===== config.mk =====
export PLATFORM = asap7
export DESIGN_NAME = irq_controller
export DESIGN_NICKNAME = d
export VERILOG_FILES = /design/src/rtl/irq_pkg.sv /design/src/rtl/irq_sync.sv /design/src/rtl/irq_controller.sv
export SDC_FILE = /design/constraint.sdc
export NUM_CORES = 1
export LEC_CHECK = 0
export BUFFER_PORTS_ARGS = -buffer_cell BUFx2_ASAP7_75t_R
export CAP_MARGIN = 20
export CORE_MARGIN = 2
export CORE_UTILIZATION = 25
export CORNER = BC
export DETAILED_ROUTE_END_ITERATION = 8
export GPL_TIMING_DRIVEN = 0
export SLEW_MARGIN = 40
export SYNTH_ARGS = -nofsm -noshare
export SYNTH_HDL_FRONTEND = slang
export SYNTH_HIERARCHICAL = 1
export SYNTH_MINIMUM_KEEP_SIZE = 0
export SYNTH_SLANG_ARGS = --single-unit

===== constraint.sdc =====
# times in ps, capacitances in fF
create_clock -name clk -period 384 [get_ports clk]
set_input_delay 115.2 -clock clk [delete_from_list [all_inputs] [get_ports clk]]
set_output_delay 115.2 -clock clk [all_outputs]
set_load 2 [all_outputs]

===== src/rtl/irq_pkg.sv =====
// Interrupt controller shared definitions:
// register map, vector sentinel and priority encoder.
package irq_pkg;

   localparam logic [1:0] IRQ_STATUS = 2'd0;
   localparam logic [1:0] IRQ_ENABLE = 2'd1;
   localparam logic [1:0] IRQ_MODE   = 2'd2;
   localparam logic [1:0] IRQ_VECTOR = 2'd3;

   localparam logic [7:0] VEC_NONE  = 8'h80;
   localparam int         N_SRC_MAX = 8;

   // Lowest set bit wins; VEC_NONE when nothing is set.
   function automatic logic [7:0] prio_vec(input logic [7:0] v);
      logic [7:0] r;
      r = VEC_NONE;
      for (int i = N_SRC_MAX - 1; i >= 0; i--) begin
         if (v[i]) r = 8'(i);
      end
      return r;
   endfunction

endpackage


===== src/rtl/irq_sync.sv =====
// One interrupt source: 2-flop synchronizer
// plus an edge-detect flop.
module irq_sync
   import irq_pkg::*;
(
   input  logic clk,
   input  logic rst_n,
   input  logic src,
   output logic level,
   output logic rise
);

   logic s1, s2, s3;

   always_ff @(posedge clk) begin
      if (!rst_n) begin
         s1 <= 1'b0;
         s2 <= 1'b0;
         s3 <= 1'b0;
      end else begin
         s1 <= src;
         s2 <= s1;
         s3 <= s2;
      end
   end

   assign level = s2;
   assign rise  = s2 & ~s3;

endmodule


===== src/rtl/irq_controller.sv =====
// 6502-bus interrupt controller: pending/enable/mode
// registers, priority vector and registered irqb.
module irq_controller
   import irq_pkg::*;
#(
   parameter int N_SRC = 8
) (
   input  logic             clk,
   input  logic             rst_n,
   input  logic             cs,
   input  logic             rwb,
   input  logic [1:0]       addr,
   input  logic [7:0]       data_in,
   output logic [7:0]       data_out,
   input  logic [N_SRC-1:0] src,
   output logic             irqb
);

   logic [N_SRC-1:0] level;
   logic [N_SRC-1:0] rise;
   logic [N_SRC-1:0] pending;
   logic [N_SRC-1:0] enable;
   logic [N_SRC-1:0] mode;
   logic [N_SRC-1:0] set_v;
   logic [N_SRC-1:0] clr_v;
   logic [N_SRC-1:0] wdat;
   logic             wr;
   logic             wr_q;
   logic             wr_stb;
   logic [7:0]       vec;

   for (genvar i = 0; i < N_SRC; i++) begin : g_sync
      irq_sync u_sync (
         .clk   (clk),
         .rst_n (rst_n),
         .src   (src[i]),
         .level (level[i]),
         .rise  (rise[i])
      );
   end

   // A long CPU write phase commits only on its first cycle.
   assign wr     = cs & ~rwb;
   assign wr_stb = wr & ~wr_q;
   assign wdat   = data_in[N_SRC-1:0];

   assign set_v = (mode & rise) | (~mode & level);
   assign clr_v = (wr_stb && addr == IRQ_STATUS) ? wdat : '0;

   always_ff @(posedge clk) begin
      if (!rst_n) begin
         wr_q    <= 1'b0;
         pending <= '0;
         enable  <= '0;
         mode    <= '0;
         irqb    <= 1'b1;
      end else begin
         wr_q    <= wr;
         pending <= (pending & ~clr_v) | set_v;
         irqb    <= ~|(pending & enable);
         if (wr_stb && addr == IRQ_ENABLE) enable <= wdat;
         if (wr_stb && addr == IRQ_MODE)   mode   <= wdat;
      end
   end

   assign vec = prio_vec(8'(pending & enable));

   always_comb begin
      data_out = '0;
      unique case (addr)
         IRQ_STATUS: data_out = 8'(pending);
         IRQ_ENABLE: data_out = 8'(enable);
         IRQ_MODE:   data_out = 8'(mode);
         IRQ_VECTOR: data_out = vec;
      endcase
   end

endmodule


**Word-level counts from Yosys, hierarchy flattened**

Index checks and enable logic that the tools add are counted.

- Equal/unequal tests: 3
- Bitwise operators: 28
- Reduce and logical (&&, ||, !) cells: 6
- Muxes and demuxes: 10

Operator list:

| cell | count |
|---|---|
| $mux 8 | 9 |
| $and 8x8->8 | 4 |
| $pmux 8 s4 | 1 |
| $not 8->8 | 2 |
| $or 8x8->8 | 2 |
| $and 1x1->1 | 10 |
| $not 1->1 | 10 |
| $reduce_or 8->1 | 1 |
| $eq 2x2->1 const B | 2 |
| $logic_and 1x1->1 | 3 |
| $eq 2x1->1 const B | 1 |
| $logic_not 2->1 | 1 |
| $logic_not 1->1 | 1 |

- Output and inout bits: 9
- Logic and storage cells: 76
- Input port bits: 22
- Register bits: 50

**Logic depth before layout (Yosys ltp)**

Gate-level depths: netlist of the first run.

- Depth after elaboration: 10
- Mapped depth: 6

**Hierarchy**

The synthesis of the first run kept the hierarchy.

Modules (own cells, without submodules):

| module | times used | area an instance (sq um) | cells each | sequential area each (sq um) |
|---|---|---|---|---|
| irq_controller | 1 | 21.739 | 169 | 7.582 |
| irq_sync | 8 | 1.473 | 9 | 0.875 |

**Worst setup path after synthesis of the first run**

No wires, ideal clock.

- Kind: input to output
- Start point: input addr[1]
- End point: output data_out[0]
- Setup slack: 61.9 ps
- Data arrival time: 206.9 ps
- Required time: 268.8 ps
- Path buffers: 1
- Stages: 4
- Cell sequence: BUFx3 > NAND2x2 > OA222x2 > OA21x2

- Word-level cells in the longest chain between the ends: 2
- Elaborated cells on any way between the ends: 5
- Those cells by class: eq/ne (3); mux (1); reduce/logical (1)

Ends and longest elaborated chain:

| element | line | text |
|---|---|---|
| from (decl) | irq_controller.sv:12 | `input logic [1:0] addr,` |
| $eq 2x2->1 (tied with other cells) | irq_controller.sv:70 | `unique case (addr)` |
| $pmux 8 s4 * | irq_controller.sv:70 |  |
| to (decl) | irq_controller.sv:14 | `output logic [7:0] data_out,` |

Every way passes the cells marked *; elsewhere a longest branch is shown, timed or not.

**Final worst setup path of the first run**

Same ends and word-level chain as after synthesis.

==> results of run 1 <==
cell usage in the layout, fill, tap and decap left out, types with 2 or more instances in the layout:
cell       n
OA21x2    11
BUFx6f     3
BUFx3      2
OA22x2     2
INVx1     22
NAND2x1   20
AO21x1    18
OA211x2   16
BUFx2     34
BUFx4      5
AND2x2    32
AND2x4    16
INVx4      8
OR5x1      2
OAI22x1    7
NOR2x1     3
AOI21x1   10
DFFHQNx1  50
INVx2      2
OR2x2      4
layer usage:
layer  routed length [µm]  GRT usage [%]  part of all wire, %
M7                      0              0                    0
M6                      0              0                    0
M5                     38           1.49                  6.1
M4                     48           1.35                  7.8
M3                    250           5.27                   40
M2                    281           7.56                   45
flip-flops by register name (all words and copies together) (netlist names):
name / flops
g_sync.u_sync/s1: 8
g_sync.u_sync/s3: 8
pending: 8
g_sync.u_sync/level: 8
irqb: 1
wr_q: 1
enable: 8
mode: 8
power breakdown:
group | internal, mW | switching, mW
clock | 0.0585 | 0.0637
combinational | 0.0303 | 0.0249
sequential | 0.204 | 0.00752
kinds of logic after synthesis:
| kind of cell | Yosys count | share of synthesized area, % |
|---|---|---|
| AOI/OAI and AO/OA | 68 | 22.7 |
| and+or+nand+nor | 82 | 25.2 |
| DFF | 50 | 43.5 |
| buffers and inverters | 41 | 8.57 |
final timing paths:
kind                  startpoint                      to  slack, ps  cells past startpoint
min reg2reg  g_sync[6].u_sync/s1  g_sync[6].u_sync/level         42                      2
max reg2reg                 wr_q               enable[2]        225                      6
min          g_sync[6].u_sync/s1  g_sync[6].u_sync/level         42                      2
max                      addr[1]             data_out[0]         23                      6
through the flow:
| stage | hold slack [ps] | power [mW] |
|---|---|---|
| 5_1_grt | 42.9 | 0.400 |
| 3_3_place_gp | 41.4 | 0.274 |
| 2_1_floorplan | 41.3 | 0.259 |
| 4_1_cts | 41.7 | 0.392 |
| 6_report | 41.5 | 0.389 |
| 3_5_place_dp | 41.5 | 0.275 |
worst max-delay path, delay by kind of cell:
family | cells | cell delay, ps
buf+inv | 3 | 52
compound gates | 2 | 48
simple gates | 1 | 27
final cells by class:
class / count / area, µm² / share of cell area, %
tap: 84 / 2.45 / 6.27
clock buffer: 8 / 0.933 / 2.39
sequential: 50 / 14.6 / 37.3
inverter: 32 / 1.78 / 4.55
multi-input combinational: 150 / 16.1 / 41.1
buffer: 9 / 1.09 / 2.80
timing repair buffer: 30 / 2.19 / 5.59
==> summary.md, run 1 <==
| Metric | Value |
|---|---|
| Outcome | `complete, no violations` |
| Syn_area_per_cell | `0.139 µm²` |
| Clock sink count | `50` |
| Critical Path RT | `269 ps` |
| CP max stage cell | `OA222x2` |
| Chip Height | `15.6 µm` |
| Clock root cell | `BUFx4` |
| Rel. slew slack | `71.0%` |
| GP Congestion | `0.516` |
| Setup TNS | `0 ps` |
| Via/cell ratio | `5.65` |
| Final wirelength | `618 µm` |
| Antenna diodes | `0` |
| Critical path class | `in -> out` |
| Vias in the first global route | `1904` |
| CTS tree | `built` |
| Core area | `130 µm²` |
| Max Slew Vio Count | `0` |
| Count of unique library cells instantiated by Yosys | `29` |
| Cell Count, Final, Fillers Out | `363` |
| Asr flop ratio synth | `0%` |
| Avg WL per Cell | `1.70 µm` |
| Die Area | `243 µm²` |
| First-pass GRT wire length | `978 µm` |
| Post-Syn Area | `33.5 µm²` |
| DP Worst Slack | `23.5 ps` |
| Synth Instances | `241` |
| Worst-skew pair later-pin latency | `43 ps` |
| Row cnt | `42` |
| Remaining DRCs | `0` |
| Syn. warnings | `40` |
| DP HPWL | `451 µm` |
| Min Tclk post-route | `361 ps` |
| Flops & latches, synth | `50` |
| Synth cell count leaders | `DFFHQNx1 (50), AND2x2 (32), INVx1 (22)` |
| Final Hold Fails | `0` |
| Period utilization | `93.9%` |
| CTS resizes | `0` |
| Design area | `39.1 µm²` |
| CTS Buf Count | `5` |
| Share of layout cells above drive strength 1 | `50.5%` |
| Post-layout util | `30.0%` |
| Crit. End Element | `output pin` |
| Top cell type's share of synthesized area | `43.5%` |
| CP Launch Type | `input pin` |
| # nets final | `300` |
| Initial core utilization | `25.7%` |
| CP cell instances | `BUFx2 > BUFx3 > NAND2x2 > OA222x2 > OA21x2 > BUFx2` |
| CP max FO | `10` |
| Cell mode on critical path | `BUFx2` |
| Fmax | `2770 MHz` |
| Final ANT Viol Nets | `0` |
| Final WS setup | `23.4 ps` |
| Maximum vdd drop | `2140 µV` |
| DR vias | `2052` |
| Slowest Stage Delay on Critical Path | `33 ps` |
| Most common cell in the netlist | `DFFHQNx1` |
| Syn nets | `263` |
| Setup bufs post-CTS | `0` |
| Placed Instances | `355` |
| Iter 0 DRT Violations | `49` |
| P_leak | `25.6 nW` |
| Fill cells | `576` |
| Hold WC Path Type | `reg -> reg` |
| Maxcap violations | `0` |
| Layout Skew | `2.47 ps` |
| Worst-Margin Slew | `93.0 ps` |
| Synth area leader | `DFFHQNx1` |
| P&R area growth vs syn | `16.6%` |
| Worst endpoint data arrival time | `245 ps` |
| Grt ovf | `0` |
| RSZ-0062 raised after global routing | `false` |
| H-tree lvl count | `2` |
| Total GRT Usage | `3.17%` |
| CTS Buffer Depth | `2` |
| Register area share after synthesis | `43.5%` |
| Die width | `15.6 µm` |
| DRT Pass-1 Iters | `3` |
| Clock slew at reported path FFs | `20 ps` |
| PortBufs | `30` |
| Pin count of the biggest net entering global routing | `33` |
| Setup violators final | `0` |
| Pwr/cell area | `9950 mW/mm²` |
| Hold_buf cts | `0` |
| Main area contributors after synthesis | `DFFHQNx1 (43%), AND2x2 (8.4%), AND2x4 (7.0%)` |
| Placed inst area | `38.2 µm²` |
| Dominant synthesized flop cell | `DFFHQNx1` |
| Io pins | `31` |
(Power assumes the default switching activity.)
==> inputs of run 2 (changes only) <==
--- a/config.mk
+++ b/config.mk
@@ -12,6 +12,7 @@
 export CORNER = BC
 export DETAILED_ROUTE_END_ITERATION = 8
 export GPL_TIMING_DRIVEN = 0
+export RECOVER_POWER = 50
 export SLEW_MARGIN = 40
 export SYNTH_ARGS = -nofsm -noshare
 export SYNTH_HDL_FRONTEND = slang
==> run 2 against run 1 <==
  * Hold slack barely moved
  * Maximum frequency rose by 0.12%
  * Clock power barely moved
  * Sequential share of layout area rose by 0.41 points
  * Cell count did not move
  * Critical endpoint unchanged
  * Sequential power barely moved
  * Sequential cell count did not move
  * Routed wire length did not move
  * Critical path type unchanged
  * Via count rose by 0.44%
  * Largest power group unchanged
  * Register-to-register slack got worse by 17 ps
==> summary.md, run 2 (synthesized netlist as in run 1, its figures left out) <==
| Metric | Value |
|---|---|
| Maximum vdd drop | `2140 µV` |
| CTS Buf Count | `5` |
| Family with the most delay on the worst path | `buffers and inverters` |
| CP max stage cell | `OA222x2` |
| Grt ovf | `0` |
| Hold Slack | `41.6 ps` |
| Setup bufs post-CTS | `0` |
| Antenna diodes | `0` |
| Clock sink count | `50` |
| P_leak | `24.6 nW` |
| CP cell instances | `BUFx2 > BUFx3 > NAND2x2 > OA222x2 > OA21x2 > BUFx2` |
| Maxcap violations | `0` |
| Commonest non-fill, non-tap cell in the layout | `DFFHQNx1` |
| Setup TNS | `0 ps` |
| Commonest non-fill, non-tap cells in the layout | `DFFHQNx1 (50), BUFx2 (38), AND2x2 (32)` |
| Hold WC Path Type | `reg -> reg` |
| DRT Pass-1 Iters | `4` |
| CP Launch Type | `input pin` |
| Rel. slew slack | `71.1%` |
| Clock slew at reported path FFs | `20 ps` |
| Die Area | `243 µm²` |
| FF/Latch Area | `14.6 µm²` |
| Crit. End Element | `output pin` |
| First-pass GRT wire length | `978 µm` |
| Min Tclk post-route | `360 ps` |
| Avg WL per Cell | `1.70 µm` |
| Final wirelength | `618 µm` |
| H-tree lvl count | `2` |
| DR vias | `2061` |
| Hold EP | `g_sync[6].u_sync/level` |
| Global Route M2 Usage | `7.56%` |
| Gr busiest metal | `M2` |
| Chip Height | `15.6 µm` |
| Outcome | `complete, no violations` |
| DP HPWL | `451 µm` |
| GP Congestion | `0.516` |
| Vias in the first global route | `1904` |
| Post-layout util | `29.6%` |
| Flop2flop setup slack | `208 ps` |
| Period utilization | `93.8%` |
| Worst R2R Path Depth | `6` |
| Setup violators final | `0` |
| # nets final | `300` |
| R2r endpoint | `enable[2]` |
| Initial core utilization | `25.7%` |
| Pin count of the biggest net entering global routing | `33` |
| CP max FO | `10` |
| Reg2Reg Launch Point | `wr_q` |
| Worst-skew pair later-pin latency | `43 ps` |
| Worst-Margin Slew | `92.6 ps` |
| Critical Path RT | `269 ps` |
| Core area | `130 µm²` |
| RSZ-0062 raised after global routing | `false` |
| Slowest Stage Delay on Critical Path | `33 ps` |
| Hold_buf cts | `0` |
| CTS Buffer Depth | `2` |
| Final ANT Viol Nets | `0` |
| CTS resizes | `0` |
| Area of the multi-input gates | `16.1 µm²` |
| Total GRT Usage | `3.17%` |
| Layout Skew | `2.62 ps` |
| Fill cells | `580` |
| PortBufs | `30` |
| M3 Use GR | `5.27%` |
| WHS Path Cells | `2` |
| Grt M4 use | `1.35%` |
| Fmax | `2780 MHz` |
| Max Slew Vio Count | `0` |
| Final Hold Fails | `0` |
| HP Start | `g_sync[6].u_sync/s1` |
| P&R area growth vs syn | `15.4%` |
| Share of layout cells above drive strength 1 | `50.2%` |
| Critical path class | `in -> out` |
| Via/cell ratio | `5.68` |
| Worst endpoint data arrival time | `245 ps` |
| Pwr/cell area | `10000 mW/mm²` |
| CTS tree | `built` |
| Die width | `15.6 µm` |
| Row cnt | `42` |
| Remaining DRCs | `0` |
| Cell mode on critical path | `BUFx2` |
| Clock root cell | `BUFx4` |
| CP bufs+invs | `3` |
| Iter 0 DRT Violations | `52` |
| Io pins | `31` |
==> run 2: cell count changes in the layout (fill, tap and decap cells not counted) <==
cell and delta:
BUFx2 +4, BUFx6f -3, BUFx12f -1, INVx1 +1, INVx2 -1
==> run 2: layout make-up <==
class                      instances  area share (%)
buffer                             9            1.77
clock buffer                       8            2.41
inverter                          32            4.56
multi-input combinational        150            41.6
sequential                        50            37.7
tap                               84            6.33
timing repair buffer              30            5.66
==> run 2: worst register-to-register path, delay by kind of cell, from the launching register on <==
| kind | cells | stage delay (ps) |
|---|---|---|
| AOI/OAI and AO/OA | 1 | 20 |
| buffers and inverters | 3 | 67 |
| DFF | 1 | 43 |
| and+or+nand+nor | 2 | 39 |
==> run 2: routing by layer <==
layer  vias up  wire [µm]
M2        1076        273
M3          90        254
M5           2         37
M1         867          -
M6           0          0
M7           -          0
M4          26         52
==> run 2: report_power, final <==
part / leakage [nW] / switching [mW] / internal (mW) / total, mW
Combinational: 15.7 / 0.0246 / 0.0295 / 0.0541
Clock: 0.739 / 0.0636 / 0.0585 / 0.122
Sequential: 8.11 / 0.00753 / 0.204 / 0.212
Total: 24.6 / 0.0957 / 0.292 / 0.388
==> run 2: worst max-delay path by stage <==
stage / end / cells past startpoint / slack (ps) / from
2_1_floorplan: data_out[0] / 4 / 62 / addr[1]
3_3_place_gp: data_out[0] / 6 / 23 / addr[1]
3_5_place_dp: data_out[0] / 6 / 23 / addr[1]
4_1_cts: data_out[0] / 6 / 23 / addr[1]
5_1_grt: data_out[0] / 6 / 20 / addr[1]
6_report: data_out[0] / 6 / 24 / addr[1]
==> run 2: through the flow <==
step | cell area [µm²] | power (mW) | worst slack [ps] | instances
2_1_floorplan | 33.5 | 0.259 | 61.9 | 241
3_3_place_gp | 38.2 | 0.274 | 22.6 | 355
6_report | 38.7 | 0.388 | 23.8 | 363
5_1_grt | 38.7 | 0.399 | 19.9 | 363
4_1_cts | 39.1 | 0.392 | 23.1 | 363
3_5_place_dp | 38.2 | 0.275 | 23.5 | 355
==> inputs of run 3 (changes only) <==
--- a/config.mk
+++ b/config.mk
@@ -13,9 +13,8 @@
 export DETAILED_ROUTE_END_ITERATION = 8
 export GPL_TIMING_DRIVEN = 0
 export RECOVER_POWER = 50
-export SLEW_MARGIN = 40
+export REMOVE_ABC_BUFFERS = 1
+export SLEW_MARGIN = 20
 export SYNTH_ARGS = -nofsm -noshare
 export SYNTH_HDL_FRONTEND = slang
-export SYNTH_HIERARCHICAL = 1
-export SYNTH_MINIMUM_KEEP_SIZE = 0
 export SYNTH_SLANG_ARGS = --single-unit
==> run 3 against run 2 <==
  * Via count decreased by 6.8%
  * Cell area is 9.4% lower
  * Sequential power is essentially flat
  * Critical path type unchanged
  * Critical endpoint is now data_out[7]
  * Global-route usage shrank 0.21 points
  * Synthesized area fell by 7.4%
  * Cell count fell by 8.0%
  * Clock skew fell by 0.18 ps
  * Clock power increased by 11%
  * Largest cell class is now sequential cells
  * Synthesized cell count shrank 5.0%
  * Non-clock buffer count down 9
  * Register-to-register slack better by 6 ps
==> summary.md, run 3 <==
| Metric | Value |
|---|---|
| Clock slew at reported path FFs | `20 ps` |
| CP Launch Type | `input pin` |
| Pin count of the biggest net entering global routing | `51` |
| Worst endpoint data arrival time | `232 ps` |
| # nets final | `275` |
| CTS tree | `built` |
| Top cell type's share of synthesized area | `47.0%` |
| Maxcap violations | `0` |
| Hold WC Path Type | `reg -> reg` |
| Post-Syn Area | `31.0 µm²` |
| Io pins | `31` |
| Total GRT Usage | `2.97%` |
| RSZ-0062 raised after global routing | `false` |
| PnR Total Power | `0.387 mW` |
| DR WL M3 | `231 µm` |
| Count of unique library cells instantiated by Yosys | `26` |
| Clock root cell | `BUFx4` |
| Top routing layer used | `M5` |
| Share of layout cells above drive strength 1 | `42.5%` |
| Core area | `120 µm²` |
| Synth Instances | `229` |
| Max Slew Vio Count | `0` |
| Iter 0 DRT Violations | `33` |
| First-pass GRT wire length | `869 µm` |
| Syn. warnings | `1` |
| Placed inst area | `33.9 µm²` |
| Worst-Margin Slew | `116 ps` |
| Design area | `35.0 µm²` |
| Main area contributors after synthesis | `DFFHQNx1 (47%), AND2x2 (9.0%), NAND2x1 (8.5%)` |
| Commonest non-fill, non-tap cell in the layout | `DFFHQNx1` |
| Avg WL per Cell | `1.65 µm` |
| Fmax | `2880 MHz` |
| Final Hold Fails | `0` |
| Die width | `15.1 µm` |
| Vias in the first global route | `1735` |
| Setup violators final | `0` |
| Outcome | `complete, no violations` |
| Critical Path RT | `269 ps` |
| Most common cell in the netlist | `DFFHQNx1` |
| Synth area leader | `DFFHQNx1` |
| Dominant synthesized flop cell | `DFFHQNx1` |
| Worst-skew pair later-pin latency | `44 ps` |
| Row cnt | `40` |
| Synth cell count leaders | `DFFHQNx1 (50), INVx1 (33), AND2x2 (32)` |
| Period utilization | `90.4%` |
| Syn_area_per_cell | `0.136 µm²` |
| CP max FO | `16` |
| Rel. slew slack | `63.8%` |
| CTS Buffer Depth | `2` |
| DP HPWL | `402 µm` |
| Routed length on M2 | `252 µm` |
| Final ANT Viol Nets | `0` |
| Antenna diodes | `0` |
| P&R area growth vs syn | `12.9%` |
| CTS Buf Count | `5` |
| Crit. End Element | `output pin` |
| H-tree lvl count | `2` |
| Die Area | `229 µm²` |
| PortBufs | `30` |
| Setup TNS | `0 ps` |
| Final wirelength | `550 µm` |
| Critical path class | `in -> out` |
| Asr flop ratio synth | `0%` |
| P_leak | `21.3 nW` |
| GP Congestion | `0.520` |
| Min Tclk post-route | `347 ps` |
| Initial core utilization | `26.0%` |
| Clock sink count | `50` |
| DR vias | `1921` |
| Layout Skew | `2.44 ps` |
| CTS resizes | `0` |
| Register area share after synthesis | `47.0%` |
| Pwr/cell area | `11000 mW/mm²` |
| Routed M4 length | `39 µm` |
| Grt ovf | `0` |
| Hold_buf cts | `0` |
| Chip Height | `15.1 µm` |
| Via/cell ratio | `5.75` |
| Maximum vdd drop | `5530 µV` |
| Remaining DRCs | `0` |
| Flops & latches, synth | `50` |
| DRT Pass-1 Iters | `3` |
| Setup bufs post-CTS | `0` |
| Commonest non-fill, non-tap cells in the layout | `DFFHQNx1 (50), INVx1 (33), AND2x2 (32)` |
[run 3: cell count changes after synthesis, moves of 6 or more]
cell,previous run,this run
AND2x4,16,0
AO21x1,18,6
AO32x1,0,9
AOI21x1,10,1
INVx1,22,33
INVx4,8,1
NAND2x1,20,30
OA21x2,11,2
OR2x2,4,10
[run 3: routing by layer]
metal	up-vias	GRT usage [%]
M1	803	-
M2	1030	6.82
M3	71	4.96
M4	17	1.77
M5	0	1.12
M6	0	0
M7	-	0
[run 3: through the flow]
stage | utilization [%] | std cells | hold slack, ps | setup WS, ps
floorplan | - | 216 | 41.3 | 98.1
global placement | 28.4 | 326 | 41.4 | 36.2
detailed placement | 28.4 | 326 | 41.6 | 36.3
CTS | 29.3 | 334 | 41.8 | 36.1
global route | 29.3 | 334 | 42.5 | 31.5
finish | 29.3 | 334 | 41.5 | 36.7
[run 3: cells by family (layout without fill, tap and decap cells)]
family	after synthesis	after routing	share of synthesized area, %
compound gates	50	50	19.3
simple gates	81	81	23.3
buf+inv	48	73	10.5
flops	50	50	47.0
[run 3: power breakdown]
part / switching, mW / internal [mW]
logic: 0.0207 / 0.0217
clock network: 0.0650 / 0.0706
registers: 0.00513 / 0.204
[run 3: final cells by class]
class	count	area [µm²]
fill	544	84.5
sequential	50	14.6
multi-input combinational	131	13.2
tap	80	2.33
timing repair buffer	30	2.19
inverter	35	1.63
clock buffer	7	1.02
clock inverter	1	0.0729
[run 3: path summary, 6_finish.rpt]
check | from | to | slack (ps) | depth (start not counted)
hold reg to reg | g_sync[0].u_sync.s1 | g_sync[0].u_sync.level | 42 | 2
setup / recovery | addr[1] | data_out[7] | 37 | 6
hold / removal | g_sync[0].u_sync.s1 | g_sync[0].u_sync.level | 42 | 2
setup reg to reg | wr_q | mode[2] | 214 | 4
[run 3: worst max-delay path: stages]
cell     delay, ps
BUFx2           31
INVx5           13
AND2x2          20
AO221x1         25
AOI21x1         10
BUFx2           16
